This run uses the ASAP7 PDK with modified .lib files. The gates' delay, capacitance and power values were changed, so the results differ from those of the original ASAP7. The other PDK files (.lef, .gds, wire RC) are unchanged.

File: src/rtl/fifo_pkg.sv
// Shared async-FIFO helpers: pointer sizing, Gray conversion, almost-full compare.
// Imported by both the write-side and read-side controllers.
package fifo_pkg;

  typedef struct packed {
    logic full;
    logic almost_full;
    logic wr_ovf;
  } wr_flags_t;

  function automatic int unsigned fifo_depth(input int unsigned aw);
    return 32'd1 << aw;
  endfunction

  function automatic int unsigned ptr_width(input int unsigned aw);
    return aw + 32'd1;
  endfunction

  // Operates on a 32-bit carrier; callers zero-extend in and truncate out.
  function automatic logic [31:0] bin2gray(input logic [31:0] b);
    return b ^ (b >> 1);
  endfunction

  function automatic logic af_hit(input int unsigned level, input int unsigned depth,
                                  input int unsigned margin);
    return level >= (depth - margin);
  endfunction

endpackage

File: src/rtl/fifo_wr_ctrl_if.sv
// Producer-side bundle of the write controller; WR_LEVEL_EN adds the wr_level output.
interface fifo_wr_ctrl_if #(
  parameter int ADDR_WIDTH = 4
);
  logic                  wr_en;
  logic [ADDR_WIDTH:0]   rdptr_sync;
  logic                  ovf_clr;
  logic                  wclken;
  logic [ADDR_WIDTH-1:0] waddr;
  logic [ADDR_WIDTH:0]   wptr_gray;
  logic                  full;
  logic                  almost_full;
  logic                  wr_ovf;
`ifdef WR_LEVEL_EN
  logic [ADDR_WIDTH:0]   wr_level;
`endif

  modport master (
    output wr_en, rdptr_sync, ovf_clr,
`ifdef WR_LEVEL_EN
    input  wr_level,
`endif
    input  wclken, waddr, wptr_gray, full, almost_full, wr_ovf
  );

  modport slave (
    input  wr_en, rdptr_sync, ovf_clr,
`ifdef WR_LEVEL_EN
    output wr_level,
`endif
    output wclken, waddr, wptr_gray, full, almost_full, wr_ovf
  );
endinterface

File: src/rtl/fifo_gray2bin.sv
// Gray to binary conversion as an XOR prefix from the MSB; purely combinational.
module fifo_gray2bin #(
  parameter int W = 5
) (
  input  logic [W-1:0] gray_i,
  output logic [W-1:0] bin_o
);
  for (genvar i = 0; i < W; i++) begin : g_bit
    assign bin_o[i] = ^gray_i[W-1:i];
  end
endmodule

File: src/rtl/fifo_wr_ctrl.sv
// Async FIFO write-domain controller: write pointer (bin+Gray), RAM strobe, full/almost_full/overflow.
// Optional WR_LEVEL_EN macro exports the registered fill level as wr_level.
module fifo_wr_ctrl
  import fifo_pkg::*;
#(
  parameter int ADDR_WIDTH = 4,
  parameter int AF_MARGIN  = 2
) (
  input logic           wr_clk,
  input logic           wr_rst_n,
  fifo_wr_ctrl_if.slave bus
);
  localparam int PTR_W = ptr_width(ADDR_WIDTH);
  localparam int DEPTH = fifo_depth(ADDR_WIDTH);

  logic [PTR_W-1:0] wbin_q, wbin_d;
  logic [PTR_W-1:0] wgray_q, wgray_d;
  logic [PTR_W-1:0] rbin, level_d, full_tgt;
  wr_flags_t        flags_q, flags_d;
  logic             accept, overflow;

  fifo_gray2bin #(.W(PTR_W)) u_rd_g2b (
    .gray_i (bus.rdptr_sync),
    .bin_o  (rbin)
  );

  assign accept   = bus.wr_en & ~flags_q.full;
  assign overflow = bus.wr_en & flags_q.full;
  // Full when the write pointer is one lap ahead: top two Gray bits inverted, rest equal.
  assign full_tgt = {~bus.rdptr_sync[PTR_W-1 -: 2], bus.rdptr_sync[PTR_W-3:0]};

  always_comb begin
    wbin_d              = accept ? wbin_q + PTR_W'(1) : wbin_q;
    wgray_d             = PTR_W'(bin2gray(32'(wbin_d)));
    level_d             = wbin_d - rbin;
    flags_d             = '0;
    flags_d.full        = (wgray_d == full_tgt);
    flags_d.almost_full = af_hit(32'(level_d), DEPTH, AF_MARGIN);
    flags_d.wr_ovf      = overflow | (flags_q.wr_ovf & ~bus.ovf_clr);
  end

  always_ff @(posedge wr_clk) begin
    if (!wr_rst_n) begin
      wbin_q  <= '0;
      wgray_q <= '0;
      flags_q <= '0;
    end else begin
      wbin_q  <= wbin_d;
      wgray_q <= wgray_d;
      flags_q <= flags_d;
    end
  end

`ifdef WR_LEVEL_EN
  logic [PTR_W-1:0] level_q;

  always_ff @(posedge wr_clk) begin
    if (!wr_rst_n) level_q <= '0;
    else           level_q <= level_d;
  end

  assign bus.wr_level = level_q;
`endif

  assign bus.wclken      = accept;
  assign bus.waddr       = wbin_q[ADDR_WIDTH-1:0];
  assign bus.wptr_gray   = wgray_q;
  assign bus.full        = flags_q.full;
  assign bus.almost_full = flags_q.almost_full;
  assign bus.wr_ovf      = flags_q.wr_ovf;

endmodule

File: src/flat_wrapper.sv
// flat-port wrapper written by rule: the top's interface ports become plain ports
module fifo_wr_ctrl_flat import fifo_pkg::*;
#(
  parameter int ADDR_WIDTH = 4,
  parameter int AF_MARGIN  = 2
)
  (wr_clk, wr_rst_n, bus_wr_en, bus_rdptr_sync, bus_ovf_clr, bus_wclken, bus_waddr, bus_wptr_gray, bus_full, bus_almost_full, bus_wr_ovf);
  fifo_wr_ctrl_if #(.ADDR_WIDTH(ADDR_WIDTH)) bus_i ();
  input logic wr_clk;
  input logic wr_rst_n;
  input wire logic [$bits(bus_i.wr_en)-1:0] bus_wr_en;
  input wire logic [$bits(bus_i.rdptr_sync)-1:0] bus_rdptr_sync;
  input wire logic [$bits(bus_i.ovf_clr)-1:0] bus_ovf_clr;
  output wire logic [$bits(bus_i.wclken)-1:0] bus_wclken;
  output wire logic [$bits(bus_i.waddr)-1:0] bus_waddr;
  output wire logic [$bits(bus_i.wptr_gray)-1:0] bus_wptr_gray;
  output wire logic [$bits(bus_i.full)-1:0] bus_full;
  output wire logic [$bits(bus_i.almost_full)-1:0] bus_almost_full;
  output wire logic [$bits(bus_i.wr_ovf)-1:0] bus_wr_ovf;
  assign bus_i.wr_en = bus_wr_en;
  assign bus_i.rdptr_sync = bus_rdptr_sync;
  assign bus_i.ovf_clr = bus_ovf_clr;
  assign bus_wclken = bus_i.wclken;
  assign bus_waddr = bus_i.waddr;
  assign bus_wptr_gray = bus_i.wptr_gray;
  assign bus_full = bus_i.full;
  assign bus_almost_full = bus_i.almost_full;
  assign bus_wr_ovf = bus_i.wr_ovf;
  fifo_wr_ctrl #(.ADDR_WIDTH(ADDR_WIDTH), .AF_MARGIN(AF_MARGIN)) u_core (.wr_clk(wr_clk), .wr_rst_n(wr_rst_n), .bus(bus_i));
endmodule
File: config.mk
export PLATFORM = asap7
export DESIGN_NAME = fifo_wr_ctrl_flat
export DESIGN_NICKNAME = d
export VERILOG_FILES = /design/src/rtl/fifo_pkg.sv /design/src/rtl/fifo_wr_ctrl_if.sv /design/src/rtl/fifo_gray2bin.sv /design/src/rtl/fifo_wr_ctrl.sv /design/src/flat_wrapper.sv
export SDC_FILE = /design/constraint.sdc
export NUM_CORES = 1
export LEC_CHECK = 0
export ABC_AREA = 1
export BC_NLDM_LIB_FILES = /design/modified/asap7sc7p5t_AO_RVT_FF_nldm_211120.lib /design/modified/asap7sc7p5t_INVBUF_RVT_FF_nldm_220122.lib /design/modified/asap7sc7p5t_OA_RVT_FF_nldm_211120.lib /design/modified/asap7sc7p5t_SIMPLE_RVT_FF_nldm_211120.lib /design/modified/asap7sc7p5t_SEQ_RVT_FF_nldm_220123.lib
export BUFFER_PORTS_ARGS = -buffer_cell BUFx2_ASAP7_75t_R
export CAP_MARGIN = 20
export CORE_MARGIN = 2
export CORE_UTILIZATION = 53
export CORNER = BC
export DETAILED_ROUTE_END_ITERATION = 10
export PLACE_DENSITY = 0.79
export SLEW_MARGIN = 0
export SYNTH_ARGS = -nofsm -noshare
export SYNTH_HDL_FRONTEND = slang
export SYNTH_SLANG_ARGS = --single-unit
File: constraint.sdc
# times in ps, capacitances in fF
create_clock -name wr_clk -period 425 [get_ports wr_clk]
set_input_delay 0 -clock wr_clk [delete_from_list [all_inputs] [get_ports wr_clk]]
set_output_delay 0 -clock wr_clk [all_outputs]
set_load 1 [all_outputs]
File: asap7_excerpts/config.mk
# Some lines of asap7/config.mk
# A value set with ?= is a default, which the design's own settings replace.
export DONT_USE_CELLS          = *x1p*_ASAP7* *xp*_ASAP7*
export DONT_USE_CELLS          += SDF* ICG*
export MIN_ROUTING_LAYER       ?= M2
export MIN_CLK_ROUTING_LAYER   ?= M4
export MAX_ROUTING_LAYER       ?= M7
File: asap7_excerpts/tech.lef
# Some lines of asap7/lef/asap7_tech_1x_201209.lef
LAYER M1
  TYPE ROUTING ;
  DIRECTION VERTICAL ;
  PITCH 0.036 ;
  WIDTH 0.018 ;
END M1
LAYER M2
  TYPE ROUTING ;
  DIRECTION HORIZONTAL ;
  WIDTH 0.018 ;
  PITCH 0.045 0.036 ;
END M2
LAYER M3
  TYPE ROUTING ;
  DIRECTION VERTICAL ;
  PITCH 0.036 ;
  WIDTH 0.018 ;
END M3
LAYER M4
  TYPE ROUTING ;
  DIRECTION HORIZONTAL ;
  PITCH 0.048 ;
  WIDTH 0.024 ;
END M4
LAYER M5
  TYPE ROUTING ;
  DIRECTION VERTICAL ;
  PITCH 0.048 ;
  WIDTH 0.024 ;
END M5
LAYER M6
  TYPE ROUTING ;
  DIRECTION HORIZONTAL ;
  PITCH 0.064 ;
  WIDTH 0.032 ;
END M6
LAYER M7
  TYPE ROUTING ;
  DIRECTION VERTICAL ;
  PITCH 0.064 ;
  WIDTH 0.032 ;
  TYPE ROUTING ;
  DIRECTION VERTICAL ;
END M7
# Some lines of asap7/lef/asap7sc7p5t_28_R_1x_220121a.lef
SITE asap7sc7p5t
  CLASS CORE ;
  SIZE 0.054 BY 0.270 ;
END asap7sc7p5t
File: asap7_excerpts/setRC.tcl
# Some lines of asap7/setRC.tcl
# Resistance in kohm and capacitance in fF, per um of wire. Final timing uses extracted values instead.
set_layer_rc -layer M2 -resistance 4.62311E-02 -capacitance 1.84542E-01
set_layer_rc -layer M3 -resistance 3.63251E-02 -capacitance 1.53955E-01
set_layer_rc -layer M4 -resistance 2.03083E-02 -capacitance 1.89434E-01
set_layer_rc -layer M5 -resistance 1.93005E-02 -capacitance 1.71593E-01
set_layer_rc -layer M6 -resistance 1.18619E-02 -capacitance 1.76146E-01
set_layer_rc -layer M7 -resistance 1.25311E-02 -capacitance 1.47030E-01
set_wire_rc -signal -resistance 3.23151E-02 -capacitance 1.73323E-01
set_wire_rc -clock -resistance 5.13971E-02 -capacitance 1.44549E-01
File: asap7_excerpts/modified/cells.lib
/* Modified .lib (not the original ASAP7 values) */
/* An excerpt, not the whole library; the values are the modified ones that the flow read. It holds,
   for a selection of cell families, the type with the most instances after synthesis of the first
   run. Some cells of the worst setup path after layout of the first run are included. Some of that
   path's arcs have their delay table, with only the index points near the path's slews and loads.
   Where several tables fit an arc's edges, the slowest sets its delay; tables that set no delay on
   this path are left out. Further tables are examples, with their first few index points only.
   Units and nominal conditions, the same in each file, are given once. Other cells, attributes and
   tables are omitted. */
/* /design/modified/asap7sc7p5t_AO_RVT_FF_nldm_211120.lib (modified) */
library (asap7sc7p5t_AO_RVT_FF_nldm_211120) {
  delay_model : table_lookup;
  capacitive_load_unit (1,ff);
  leakage_power_unit : "1pW";
  time_unit : "1ps";
  voltage_unit : "1V";
  nom_voltage : 0.77;
  lu_table_template (delay_template_7x7_x1) {
    variable_1 : input_net_transition;
    variable_2 : total_output_net_capacitance;
  }
  cell (AOI21x1_ASAP7_75t_R) {
    area : 0.11664;
    leakage_power () {
      value : 100.991;
    }
    pin (Y) {
      direction : output;
      function : "(!A1 * !B) + (!A2 * !B)";
      timing () {
        related_pin : "A1";
        timing_sense : negative_unate;
        timing_type : combinational;
        cell_rise (delay_template_7x7_x1) {
          index_1 ("5, 10");
          index_2 ("0.36, 0.72, 1.44");
          values ( \
            "10.8023, 12.6779, 16.2515", \
            "12.5041, 14.5892, 18.2247" \
          );
        }
      }
    }
    pin (A1) {
      direction : input;
      capacitance : 1.41336;
    }
    pin (A2) {
      direction : input;
      capacitance : 1.24234;
    }
    pin (B) {
      direction : input;
      capacitance : 1.41545;
    }
  }
}
/* /design/modified/asap7sc7p5t_INVBUF_RVT_FF_nldm_220122.lib (modified) */
library (asap7sc7p5t_INVBUF_RVT_FF_nldm_211120) {
  lu_table_template (delay_template_7x7_x1) {
    variable_1 : input_net_transition;
    variable_2 : total_output_net_capacitance;
  }
  cell (BUFx6f_ASAP7_75t_R) {
    area : 0.1458;
    leakage_power () {
      value : 357.474;
    }
    pin (Y) {
      direction : output;
      function : "A";
      timing () {
        related_pin : "A";
        timing_sense : positive_unate;
        timing_type : combinational;
        cell_rise (delay_template_7x7_x1) {
          index_1 ("5, 10");
          index_2 ("2.88, 5.76, 11.52");
          values ( \
            "17.7756, 20.4765, 25.1471", \
            "20.2808, 22.968, 27.5981" \
          );
        }
      }
    }
    pin (A) {
      direction : input;
      capacitance : 1.41315;
    }
  }
  cell (INVx1_ASAP7_75t_R) {
    area : 0.04374;
    leakage_power () {
      value : 41.0964;
    }
    pin (Y) {
      direction : output;
      function : "!A";
      timing () {
        related_pin : "A";
        timing_sense : negative_unate;
        timing_type : combinational;
        cell_rise (delay_template_7x7_x1) {
          index_1 ("10, 20, 40, 80");
          index_2 ("0.72, 1.44, 2.88, 5.76");
          values ( \
            "8.79538, 11.6673, 16.7423, 26.8498", \
            "11.5528, 15.3676, 21.3788, 31.4916", \
            "15.4049, 20.4636, 28.5161, 40.7094", \
            "20.7053, 27.651, 38.3851, 54.8004" \
          );
        }
      }
    }
    pin (A) {
      direction : input;
      capacitance : 0.608507;
    }
  }
}
/* /design/modified/asap7sc7p5t_OA_RVT_FF_nldm_211120.lib (modified) */
library (asap7sc7p5t_OA_RVT_FF_nldm_211120) {
  lu_table_template (delay_template_7x7_x1) {
    variable_1 : input_net_transition;
    variable_2 : total_output_net_capacitance;
  }
  cell (OA22x2_ASAP7_75t_R) {
    area : 0.1458;
    leakage_power () {
      value : 147.85;
    }
    pin (Y) {
      direction : output;
      function : "(A1 * B1) + (A1 * B2) + (A2 * B1) + (A2 * B2)";
      timing () {
        related_pin : "A1";
        timing_sense : positive_unate;
        timing_type : combinational;
        cell_rise (delay_template_7x7_x1) {
          index_1 ("5, 10");
          index_2 ("1.44, 2.88, 5.76");
          values ( \
            "25.9923, 29.9145, 36.7627", \
            "28.0587, 32.0247, 38.8149" \
          );
        }
      }
    }
    pin (A1) {
      direction : input;
      capacitance : 0.531408;
    }
    pin (A2) {
      direction : input;
      capacitance : 0.565144;
    }
    pin (B1) {
      direction : input;
      capacitance : 0.489987;
    }
    pin (B2) {
      direction : input;
      capacitance : 0.537839;
    }
  }
}
/* /design/modified/asap7sc7p5t_SIMPLE_RVT_FF_nldm_211120.lib (modified) */
library (asap7sc7p5t_SIMPLE_RVT_FF_nldm_250407) {
  lu_table_template (delay_template_7x7) {
    variable_1 : input_net_transition;
    variable_2 : total_output_net_capacitance;
  }
  power_lut_template (power_template_7x7) {
    variable_1 : input_transition_time;
    variable_2 : total_output_net_capacitance;
  }
  cell (AND2x2_ASAP7_75t_R) {
    area : 0.08748;
    cell_leakage_power : 91.3895;
    leakage_power () {
      value : 91.3895;
    }
    pin (Y) {
      direction : output;
      function : "(A * B)";
      timing () {
        related_pin : "A";
        timing_sense : positive_unate;
        timing_type : combinational;
        cell_rise (delay_template_7x7) {
          index_1 ("5, 10, 20");
          index_2 ("1.44, 2.88, 5.76");
          values ( \
            "22.1363, 25.9267, 32.4652", \
            "23.6138, 27.4006, 33.9305", \
            "26.2507, 30.0576, 36.6068" \
          );
        }
      }
    }
    pin (A) {
      direction : input;
      capacitance : 0.644701;
    }
    pin (B) {
      direction : input;
      capacitance : 0.657793;
    }
  }
  cell (FAx1_ASAP7_75t_R) {
    area : 0.20412;
    cell_leakage_power : 106.164;
    leakage_power () {
      value : 106.164;
    }
    pin (CON) {
      direction : output;
      function : "(!A * !B) + (!A * !CI) + (!B * !CI)";
      timing () {
        related_pin : "CI";
        timing_sense : negative_unate;
        timing_type : combinational;
        when : "(A * !B)";
        cell_fall (delay_template_7x7) {
          index_1 ("10, 20, 40");
          index_2 ("0.72, 1.44, 2.88");
          values ( \
            "21.1456, 26.3542, 36.516", \
            "26.0868, 31.46, 41.6495", \
            "32.7366, 39.8196, 51.7963" \
          );
        }
      }
    }
    pin (SN) {
      direction : output;
      function : "(A * B * !CI) + (A * !B * CI) + (!A * B * CI) + (!A * !B * !CI)";
    }
    pin (A) {
      direction : input;
      capacitance : 2.22718;
    }
    pin (B) {
      direction : input;
      capacitance : 2.44376;
    }
    pin (CI) {
      direction : input;
      capacitance : 1.79991;
    }
  }
  cell (NAND2x1_ASAP7_75t_R) {
    area : 0.08748;
    pin (Y) {
      direction : output;
      function : "(!A) + (!B)";
      timing () {
        related_pin : "A";
        timing_sense : negative_unate;
        timing_type : combinational;
        cell_fall (delay_template_7x7) {
          index_1 ("40, 80, 160");
          index_2 ("0.72, 1.44");
          values ( \
            "14.1319, 17.9983", \
            "15.7257, 20.9608", \
            "15.1816, 22.5807" \
          );
        }
      }
    }
    pin (A) {
      direction : input;
      capacitance : 1.08977;
    }
    pin (B) {
      direction : input;
      capacitance : 1.09136;
    }
  }
  cell (NAND2x2_ASAP7_75t_R) {
    area : 0.1458;
    cell_leakage_power : 140.205;
    leakage_power () {
      value : 140.205;
    }
    pin (Y) {
      direction : output;
      function : "(!A) + (!B)";
    }
    pin (A) {
      direction : input;
      capacitance : 2.12008;
    }
    pin (B) {
      direction : input;
      capacitance : 2.24398;
    }
  }
  cell (NOR2x1_ASAP7_75t_R) {
    area : 0.08748;
    cell_leakage_power : 43.5793;
    leakage_power () {
      value : 43.5793;
    }
    pin (Y) {
      direction : output;
      function : "(!A * !B)";
      timing () {
        related_pin : "A";
        timing_sense : negative_unate;
        timing_type : combinational;
        cell_rise (delay_template_7x7) {
          index_1 ("20, 40");
          index_2 ("0.72, 1.44, 2.88");
          values ( \
            "10.4608, 13.0003, 17.5085", \
            "12.7664, 15.891, 21.2846" \
          );
        }
      }
      timing () {
        related_pin : "B";
        timing_sense : negative_unate;
        timing_type : combinational;
        cell_rise (delay_template_7x7) {
          index_1 ("5, 10, 20, 40, 80");
          index_2 ("0.72, 1.44, 2.88, 5.76");
          values ( \
            "6.45088, 8.57021, 12.6577, 20.6806", \
            "7.93881, 10.1845, 14.3054, 22.3583", \
            "9.84825, 12.8547, 17.6779, 25.7707", \
            "12.4064, 16.3143, 22.6121, 32.4973", \
            "15.7593, 20.8756, 29.1897, 42.1659" \
          );
        }
      }
      internal_power () {
        related_pin : "B";
        rise_power (power_template_7x7) {
          index_1 ("5, 10, 20");
          index_2 ("0.72, 1.44, 2.88");
          values ( \
            "0.664366, 0.679719, 0.692068", \
            "0.647295, 0.660028, 0.676808", \
            "0.644279, 0.650739, 0.661441" \
          );
        }
      }
    }
    pin (A) {
      direction : input;
      capacitance : 0.882446;
    }
    pin (B) {
      direction : input;
      capacitance : 0.894394;
    }
  }
  cell (NOR3x1_ASAP7_75t_R) {
    area : 0.16038;
    pin (Y) {
      direction : output;
      function : "(!A * !B * !C)";
      timing () {
        related_pin : "A";
        timing_sense : negative_unate;
        timing_type : combinational;
        cell_fall (delay_template_7x7) {
          index_1 ("40, 80");
          index_2 ("1.44, 2.88, 5.76");
          values ( \
            "17.086, 22.8566, 31.9939", \
            "21.9835, 29.4251, 41.4243" \
          );
        }
      }
    }
    pin (A) {
      direction : input;
      capacitance : 1.16254;
    }
    pin (B) {
      direction : input;
      capacitance : 1.13116;
    }
    pin (C) {
      direction : input;
      capacitance : 1.09933;
    }
  }
  cell (OR2x2_ASAP7_75t_R) {
    area : 0.08748;
    cell_leakage_power : 91.8471;
    leakage_power () {
      value : 91.8471;
    }
    pin (Y) {
      direction : output;
      function : "(A) + (B)";
      timing () {
        related_pin : "A";
        timing_sense : positive_unate;
        timing_type : combinational;
        cell_rise (delay_template_7x7) {
          index_1 ("5, 10");
          index_2 ("1.44, 2.88");
          values ( \
            "18.7116, 21.7971", \
            "20.7562, 23.8336" \
          );
        }
      }
    }
    pin (A) {
      direction : input;
      capacitance : 0.470778;
    }
    pin (B) {
      direction : input;
      capacitance : 0.469074;
    }
  }
  cell (XOR2x2_ASAP7_75t_R) {
    area : 0.16038;
    cell_leakage_power : 182.955;
    leakage_power () {
      value : 182.955;
    }
    pin (Y) {
      direction : output;
      function : "(A * !B) + (!A * B)";
      timing () {
        related_pin : "A";
        timing_sense : non_unate;
        timing_type : combinational;
        cell_rise (delay_template_7x7) {
          index_1 ("5, 10");
          index_2 ("1.44, 2.88, 5.76");
          values ( \
            "25.3486, 28.1855, 33.0148", \
            "26.9587, 29.8002, 34.6286" \
          );
        }
      }
      internal_power () {
        related_pin : "B";
        rise_power (power_template_7x7) {
          index_1 ("5, 10, 20");
          index_2 ("1.44, 2.88, 5.76");
          values ( \
            "1.41772, 1.43252, 1.45695", \
            "1.40429, 1.42209, 1.44142", \
            "1.39669, 1.41339, 1.43504" \
          );
        }
      }
    }
    pin (A) {
      direction : input;
      capacitance : 0.786703;
    }
    pin (B) {
      direction : input;
      capacitance : 0.854575;
    }
  }
}
/* /design/modified/asap7sc7p5t_SEQ_RVT_FF_nldm_220123.lib (modified) */
library (asap7sc7p5t_SEQ_RVT_FF_nldm_220123) {
  lu_table_template (delay_template_7x7) {
    variable_1 : input_net_transition;
    variable_2 : total_output_net_capacitance;
  }
  power_lut_template (passive_power_template_7x1) {
    variable_1 : input_transition_time;
  }
  cell (DFFHQNx1_ASAP7_75t_R) {
    area : 0.2916;
    leakage_power () {
      value : 126.586;
    }
    pin (QN) {
      direction : output;
      function : "IQN";
      timing () {
        related_pin : "CLK";
        timing_sense : non_unate;
        timing_type : rising_edge;
        cell_fall (delay_template_7x7) {
          index_1 ("20, 40, 80");
          index_2 ("2.88, 5.76, 11.52");
          values ( \
            "81.9908, 97.8536, 124.333", \
            "89.0074, 104.87, 131.331", \
            "98.2629, 114.14, 140.572" \
          );
        }
      }
    }
    pin (CLK) {
      direction : input;
      capacitance : 0.459369;
      internal_power () {
        when : "(!D * !QN)";
        fall_power (passive_power_template_7x1) {
          index_1 ("5, 10, 20");
          values ( \
            "0.985416, 0.977462, 0.970383" \
          );
        }
      }
    }
    pin (D) {
      direction : input;
      capacitance : 0.546788;
    }
    ff (IQN,IQNN) {
      clocked_on : "CLK";
      next_state : "!D";
    }
  }
}
The following results are with the modified .lib, not the original.
The excerpt's cells in the synthesized netlist of the first run
cells by type
  cell type        count  area (sq um)
  NOR2x1           23     2.012
  INVx1            22     0.962
  DFFHQNx1         12     3.499
  XOR2x2           12     1.925
  NOR3x1           8      1.283
  FAx1             2      0.408
  AND2x2           2      0.175
  BUFx6f           1      0.146
  NAND2x2          1      0.146
  OA22x2           1      0.146
  AOI21x1          1      0.117
  NAND2x1          1      0.087
  OR2x2            1      0.087
  other types (6)  9      1.137
  all cells        96     12.131

Worst setup path after layout of the first run, arc by arc
With extracted wires. A load is pins plus wire; the timer also models wire resistance, so a delay can differ from the table's value at that load.

start of the path
  path kind = register to register
  launch clock arrival = 49.9 ps

arc by arc
  cell type  timing arc  transitions  input wire delay (ps)  input transition (ps)  load (fF)  cell delay (ps)  arrival at the output (ps)
  DFFHQNx1   CLK->QN     rise->fall   0.0                    27.1                   3.48       87.6             137.5
  NAND2x2    A->Y        fall->rise   0.4                    50.6                   5.02       40.4             178.3
  NOR3x1     A->Y        rise->fall   0.3                    46.5                   1.69       18.9             197.5
  NOR2x1     B->Y        fall->rise   0.2                    27.5                   3.35       20.9             218.6
  NOR2x1     B->Y        rise->fall   0.2                    29.1                   1.66       14.6             233.4
  INVx1      A->Y        fall->rise   0.1                    21.2                   2.02       18.1             251.6
  NOR2x1     B->Y        rise->fall   0.1                    23.1                   0.65       9.6              261.3
  INVx1      A->Y        fall->rise   0.0                    11.4                   1.87       13.7             275.0
  FAx1       CI->CON     rise->fall   0.1                    18.8                   2.18       36.0             311.1
  FAx1       CON->SN     fall->rise   0.0                    54.1                   1.18       36.7             347.9
  NAND2x1    A->Y        rise->fall   0.1                    58.1                   0.97       16.4             364.4
  NOR2x1     A->Y        fall->rise   0.1                    25.1                   1.07       12.3             376.8
  NOR3x1     C->Y        rise->fall   0.0                    13.2                   0.93       13.5             390.3
  NOR2x1     B->Y        fall->rise   0.1                    15.1                   0.65       8.6              399.0

end of the path
  arrival = 399.0 ps
  required time = 460.6 ps
  path slack = 61.6 ps

The following results are with the modified .lib, not the original.
==> results of run 1 <==
==> routing by layer <==
metal | GRT usage | vias up | wire length (um) | share of wire
M3 | 0.0696 | 30 | 92 | 0.45
M1 | - | 337 | - | -
M2 | 0.0697 | 387 | 86 | 0.42
M5 | 0.0150 | 0 | 11 | 0.054
M6 | 0 | 0 | 0 | 0
M7 | 0 | - | 0 | 0
M4 | 0.0180 | 14 | 15 | 0.073
==> synth_stat cells <==
cell / instances / area, um^2
AND2x2_ASAP7_75t_R: 2 / 0.175
AND4x2_ASAP7_75t_R: 1 / 0.117
AOI21x1_ASAP7_75t_R: 1 / 0.117
BUFx6f_ASAP7_75t_R: 1 / 0.146
DFFHQNx1_ASAP7_75t_R: 12 / 3.50
FAx1_ASAP7_75t_R: 2 / 0.408
INVx1_ASAP7_75t_R: 22 / 0.962
INVx2_ASAP7_75t_R: 2 / 0.117
NAND2x1_ASAP7_75t_R: 1 / 0.0875
NAND2x2_ASAP7_75t_R: 1 / 0.146
NOR2x1_ASAP7_75t_R: 23 / 2.01
NOR2x2_ASAP7_75t_R: 1 / 0.146
NOR3x1_ASAP7_75t_R: 8 / 1.28
OA21x2_ASAP7_75t_R: 1 / 0.102
OA22x2_ASAP7_75t_R: 1 / 0.146
OR2x2_ASAP7_75t_R: 1 / 0.0875
XNOR2x1_ASAP7_75t_R: 1 / 0.175
XNOR2x2_ASAP7_75t_R: 3 / 0.481
XOR2x2_ASAP7_75t_R: 12 / 1.92
==> cell families (layout without fill, tap and decap cells) <==
family / after synthesis / after routing
and+or+nand+nor: 38 / 38
buffers and inverters: 25 / 58
xor gates and xnor gates: 16 / 16
DFF: 12 / 12
AOI/OAI and AO/OA: 3 / 3
adders and majority gates: 2 / 2
==> registers in the layout (all words and copies together), names as in the netlist <==
name,count
u_core.bus.almost_full,1
u_core.wbin_q,4
u_core.bus.wr_ovf,1
u_core.bus.wptr_gray,5
u_core.bus.full,1
==> worst min-delay path: cells and delay by family <==
kind | cells | cell delay, ps
and+or+nand+nor | 1 | 14
buffers and inverters | 3 | 60
==> stage by stage <==
stage	hold slack, ps	setup slack (ps)	utilization
2_1_floorplan	1.02	78.7	-
3_3_place_gp	25.2	63.1	0.673
3_5_place_dp	26.1	62.4	0.673
5_1_grt	0.850	45.1	0.721
6_report	-0.529	61.6	0.721
4_1_cts	0.250	61.7	0.721
==> where the power goes <==
group / internal, mW / leakage [nW] / switching [mW]
logic: 0.0211 / 8.33 / 0.0182
clock network: 0.0212 / 0.387 / 0.0146
registers: 0.0609 / 1.64 / 0.00134
==> timing repair <==
| item | CTS | global route |
|---|---|---|
| endpoints found under the setup margin | 0 | 0 |
| hold buffers | 9 | 0 |
| hold endpoints to repair | 12 | 0 |
==> final timing paths <==
path / end / slack (ps) / cells past startpoint
worst max register to register: u_core.bus.almost_full / 62 / 12
worst min register to register: u_core.bus.wptr_gray[4] / 80 / 2
worst min-delay path: u_core.bus.wptr_gray[0] / -0.5 / 4
worst max-delay path: u_core.bus.almost_full / 62 / 12
==> area by class of cell <==
class | count | area, um^2 | area share
Tap cell | 34 | 0.991 | 0.0637
Multi-Input combinational cell | 59 | 7.41 | 0.476
Sequential cell | 12 | 3.50 | 0.225
Timing Repair Buffer | 30 | 2.19 | 0.141
Inverter | 24 | 1.08 | 0.0694
Clock buffer | 4 | 0.394 | 0.0253
==> metrics.txt, run 1 <==
outcome=finished, violations left; failing checks=hold timing; clock transition at the registers of the reported paths=27 ps; Critical Path Max Stage Delay=88 ps; total congestion overflow after global routing=0; synthesized-area fraction occupied by ao, oa, aoi and oai cells=0.0300; top achievable clock speed=2750 MHz; die height=8.78 um; Crit path buffers/inverters=2; transition time at the pin with the least slew margin=68.4 ps; number of top-level design ports=22; final cycle utilization of the critical path=0.855; shortest period the worst path allows=363 ps; arrival time of the worst setup path=399 ps; clock buffer count from CTS=3; unrepaired setup endpoints after global routing=no; Crit Path Class=flop to flop; crit path launch=u_core.bus.full; Total Die Area=77.2 um^2; post-route antenna net violation count=0; ratio of total power to cell area=8820 mW/mm^2; mean cell area of the mapped netlist=0.126 um^2; maximum number of pins on one net before global-route repair=11; Crit Path Max Fanout=4; detailed router's first-iteration violation count=0; commonest non-fill, non-tap cell in the layout=BUFx2_ASAP7_75t_R; largest delay contributor family on the critical path=simple AND/OR/NAND/NOR gates; Gate Count Post-Synth=96; Filler cells=116; GRT Total Usage=0.0353; most frequent cell on the critical path=NOR2x1_ASAP7_75t_R; Routed Wire Length=205 um; Area Overhead vs Synth=28.2%; effective utilization at floorplan=0.563; final routed wire length divided by cell count=1.26 um; 1st-pass router iterations=1; via count of the first global-routing pass=790; hold slack=-0.529 ps; main combinational cell family by area after synthesis=simple AND/OR/NAND/NOR gates; Final TNS setup=0 ps; fin nets=141; H-tree lvl count=1; Final Slew Violations=0; fraction of layout instances using a drive strength above 1=0.457; standard cell area after detailed placement=14.5 um^2; kind of end point of the critical path=flop; cells along the critical path=NAND2x2 -> NOR3x1 -> NOR2x1 -> NOR2x1 -> INVx1 -> NOR2x1 -> INVx1 -> FAx1 -> NAND2x1 -> NOR2x1 -> NOR3x1 -> NOR2x1; cts repair resizes=0; DPL Wire Length=180 um; Hold WC Path Type=input port to flop; XOR/XNOR Fraction of Synth Area=0.213; startpoint type of the worst setup path=flop; number of nets produced by synthesis=107; Site Rows=17; origin of the critical flop-to-flop path=u_core.bus.full; post-synthesis share of cell area spent on full adders, half adders and majority gates=0.0337; number of antenna cells inserted=0; maximum vdd drop=2.80 mV; x dimension of the die=8.78 um; area inside the core boundary=21.6 um^2; # Post-CTS Setup Buffers=0; clock tree from TritonCTS=built; max-slew headroom at the worst pin=0.786; part of the Yosys area used for sequential elements=0.288; clock latency of the later-clocked register in the worst-skew pair=50 ps; cell area after synthesis=12.1 um^2; simple-gate portion of the synthesized area=0.334; Final Instance Area=15.6 um^2; Yosys warning count=1; final setup violation count=0; gp weighted congestion=0.508; library cell used as clock root buffer=BUFx2_ASAP7_75t_R; first-pass GRT wire length=351 um; Power Total=137 uW; buffers from clock root to sink, at most=2; slowest cell on the critical path=DFFHQNx1_ASAP7_75t_R; fin cells=163; beginning of the worst hold path=wr_rst_n; count of state elements after synthesis=12; PortBufs=21; post-synth cell types=19; count of vias placed by the detailed router=768; worst clock skew on the final layout=3.09 ps; number of clock sinks=12; DRC errors left=0; number of violations of the max-capacitance limit=0; Post-Place Cells=150; most frequent cells in the layout=BUFx2_ASAP7_75t_R, NOR2x1_ASAP7_75t_R, INVx1_ASAP7_75t_R, XOR2x2_ASAP7_75t_R, DFFHQNx1_ASAP7_75t_R; number of failing hold endpoints at the final stage=1; required time reported for the critical path endpoint=461 ps; Leak Pwr=10.4 nW; detail-routed via count per cell=4.71
(Power assumes the default switching activity.)
==> run 2: changes to the inputs <==
--- a/config.mk
+++ b/config.mk
@@ -7,12 +7,13 @@
 export LEC_CHECK = 0
 export ABC_AREA = 1
 export BC_NLDM_LIB_FILES = /design/modified/asap7sc7p5t_AO_RVT_FF_nldm_211120.lib /design/modified/asap7sc7p5t_INVBUF_RVT_FF_nldm_220122.lib /design/modified/asap7sc7p5t_OA_RVT_FF_nldm_211120.lib /design/modified/asap7sc7p5t_SIMPLE_RVT_FF_nldm_211120.lib /design/modified/asap7sc7p5t_SEQ_RVT_FF_nldm_220123.lib
-export BUFFER_PORTS_ARGS = -buffer_cell BUFx2_ASAP7_75t_R
+export BUFFER_PORTS_ARGS = -buffer_cell BUFx4_ASAP7_75t_R
 export CAP_MARGIN = 20
 export CORE_MARGIN = 2
 export CORE_UTILIZATION = 53
 export CORNER = BC
 export DETAILED_ROUTE_END_ITERATION = 10
+export GPL_TIMING_DRIVEN = 0
 export PLACE_DENSITY = 0.79
 export SLEW_MARGIN = 0
 export SYNTH_ARGS = -nofsm -noshare
==> constraint.sdc (replaced) <==
# times in ps, capacitances in fF
create_clock -name wr_clk -period 425 [get_ports wr_clk]
set_input_delay 63.75 -clock wr_clk [delete_from_list [all_inputs] [get_ports wr_clk]]
set_output_delay 63.75 -clock wr_clk [all_outputs]
set_load 1 [all_outputs]
The following results are with the modified .lib, not the original.
==> run 2 against run 1 <==
The flow now finishes without violations; global-route usage barely moved; wire length fell by 2.0%; hold slack improved by 40 ps; register-to-register slack is essentially flat; final area increased by 0.66%; largest power group unchanged; clock skew decreased by 0.32 ps.
==> metrics.txt, run 2 (synthesis gave the netlist of run 1 again) <==
fin nets=133 (was 141); most frequent cells in the layout=NOR2x1_ASAP7_75t_R, INVx1_ASAP7_75t_R, BUFx4_ASAP7_75t_R, XOR2x2_ASAP7_75t_R, DFFHQNx1_ASAP7_75t_R (was BUFx2_ASAP7_75t_R, NOR2x1_ASAP7_75t_R, INVx1_ASAP7_75t_R, XOR2x2_ASAP7_75t_R, DFFHQNx1_ASAP7_75t_R); x dimension of the die=8.78 um (unchanged); detailed router's first-iteration violation count=6 (was 0); number of hold buffers added after CTS=0 (was 9); ratio of total power to cell area=8890 mW/mm^2 (was 8820 mW/mm^2); final cycle utilization of the critical path=0.855 (about the same); maximum number of pins on one net before global-route repair=11 (unchanged); crit path launch=u_core.bus.full (unchanged); effective utilization at floorplan=0.563 (unchanged); final routed wire length divided by cell count=1.30 um (was 1.26 um); net switching power figure=33.7 uW (was 34.1 uW); worst setup path endpoint=u_core.bus.almost_full (unchanged); cells along the critical path=NAND2x2 -> NOR3x1 -> NOR2x1 -> NOR2x1 -> INVx1 -> NOR2x1 -> INVx1 -> FAx1 -> NAND2x1 -> NOR2x1 -> NOR3x1 -> NOR2x1 (unchanged); logic gate share of total power=0.300 (was 0.286); commonest non-fill, non-tap cell in the layout=NOR2x1_ASAP7_75t_R (was BUFx2_ASAP7_75t_R); number of violations of the max-capacitance limit=0 (unchanged); most frequent cell on the critical path=NOR2x1_ASAP7_75t_R (unchanged); required time reported for the critical path endpoint=461 ps (about the same); share of total power in the clock network=0.254 (was 0.260); Final Slew Violations=0 (unchanged); sequential power share=0.447 (was 0.453); H-tree lvl count=1 (unchanged); hold slack=39.0 ps (was -0.529 ps); origin of the critical flop-to-flop path=u_core.bus.full (unchanged); count of vias placed by the detailed router=722 (was 768); buffers from clock root to sink, at most=2 (unchanged); number of failing hold endpoints at the final stage=0 (was 1); Total Die Area=77.2 um^2 (unchanged); final core area utilization=0.726 (was 0.721); fraction of layout instances using a drive strength above 1=0.421 (was 0.457); Leak Pwr=10.9 nW (was 10.4 nW); outcome=complete, no violations (was finished, violations left); Site Rows=17 (unchanged); post-placement setup slack=33.7 ps (was 62.4 ps); clock latency of the later-clocked register in the worst-skew pair=50 ps (about the same); final setup violation count=0 (unchanged); Critical Path Max Stage Delay=88 ps (about the same); register-to-register setup slack=62 ps (about the same); startpoint type of the worst setup path=flop (unchanged); DPL Wire Length=183 um (was 180 um); 1st-pass router iterations=2 (was 1); slowest cell on the critical path=DFFHQNx1_ASAP7_75t_R (unchanged); length in cells of the worst reg-to-reg path=12 (unchanged); transition time at the pin with the least slew margin=67.7 ps (was 68.4 ps); first-pass GRT wire length=348 um (was 351 um); # Post-CTS Setup Buffers=0 (unchanged); arrival time of the worst setup path=399 ps (about the same); max-slew headroom at the worst pin=0.789 (was 0.786); DRC errors left=0 (unchanged); clock tree from TritonCTS=built (unchanged); total congestion overflow after global routing=0 (unchanged); clock transition at the registers of the reported paths=25 ps (was 27 ps); Largest register FFs=5 (unchanged); kind of end point of the critical path=flop (unchanged); top achievable clock speed=2750 MHz (about the same); endpoint of the worst register-to-register path=u_core.bus.almost_full (unchanged); Final TNS setup=0 ps (unchanged); number of antenna cells inserted=0 (unchanged); Internal Pwr Total=106 uW (was 103 uW); worst clock skew on the final layout=2.77 ps (was 3.09 ps); detail-routed via count per cell=4.66 (was 4.71); number of top-level design ports=22 (unchanged); shortest period the worst path allows=363 ps (about the same); via count of the first global-routing pass=753 (was 790); cts repair resizes=0 (unchanged); Final WS setup=61.7 ps (was 61.6 ps); maximum vdd drop=2.91 mV (was 2.80 mV); unrepaired setup endpoints after global routing=no (unchanged); library cell used as clock root buffer=BUFx2_ASAP7_75t_R (unchanged); net switching fraction of the power=0.242 (was 0.248); clock buffer count from CTS=3 (unchanged); GRT Total Usage=0.0356 (was 0.0353); Area Overhead vs Synth=29.1% (was 28.2%); gp weighted congestion=0.504 (was 0.508); Crit Path Class=flop to flop (unchanged); Hold WC Path Type=input port to flop (unchanged); number of clock sinks=12 (unchanged); Crit Path Max Fanout=4 (unchanged); Power Total=139 uW (was 137 uW); die height=8.78 um (unchanged); PortBufs=21 (unchanged); post-route antenna net violation count=0 (unchanged); area inside the core boundary=21.6 um^2 (unchanged); Routed Wire Length=201 um (was 205 um)
[run 2: cell types whose count changed in the layout (fill, tap and decap cells not counted), sizes merged]
cell / before / now
BUF: 34 / 26
[run 2: worst min path at each step]
stage | depth (start not counted) | startpoint | to | slack, ps
after CTS | 3 | bus_ovf_clr | u_core.bus.wr_ovf | 39
after global routing | 2 | wr_rst_n | u_core.bus.wptr_gray[1] | 36
after detailed placement | 2 | u_core.bus.wr_ovf | u_core.bus.wr_ovf | 79
final | 2 | wr_rst_n | u_core.wbin_q[0] | 39
after floorplan | 1 | wr_rst_n | u_core.bus.wptr_gray[1] | 65
after global placement | 2 | u_core.bus.wr_ovf | u_core.bus.wr_ovf | 76
[run 2: final cells by class]
cell class	count	area, um^2
multi-input cells	59	7.41
fillers	114	5.90
flip-flops and latches	12	3.50
repair buffers	21	2.14
inverters	24	1.08
well taps	34	0.991
clock buffers	4	0.394
plain buffers	1	0.146
[run 2: critical path, delay by kind of cell (launching register included)]
kind	cells	cell delay (ps)
flip-flops	1	88
adder cells (fa/ha/maj)	1	73
AND/OR/NAND/NOR	9	156
buffers and inverters	2	31
[run 2: stage by stage]
stage	area [um^2]	std cells
global route	15.7	155
CTS	15.7	155
global placement	15.3	151
detailed placement	15.3	151
floorplan	12.1	96
finish	15.7	155
[run 2: power by group through the flow]
stage          logic (mW)  registers [mW]  clock network (mW)
6_report           0.0417          0.0622              0.0353
3_5_place_dp       0.0422          0.0645                   0
3_3_place_gp       0.0417          0.0645                   0
5_1_grt            0.0437          0.0623              0.0377
2_1_floorplan      0.0323          0.0644                   0
4_1_cts            0.0423          0.0622              0.0358
[run 2: layer usage]
metal | wire length (um) | GRT usage | share of wire | vias up
M6 | 0 | 0 | 0 | 0
M5 | 9 | 0.0144 | 0.045 | 0
M7 | 0 | 0 | 0 | -
M3 | 96 | 0.0728 | 0.48 | 27
M4 | 13 | 0.0190 | 0.065 | 13
M2 | 81 | 0.0668 | 0.40 | 362
M1 | - | - | - | 320
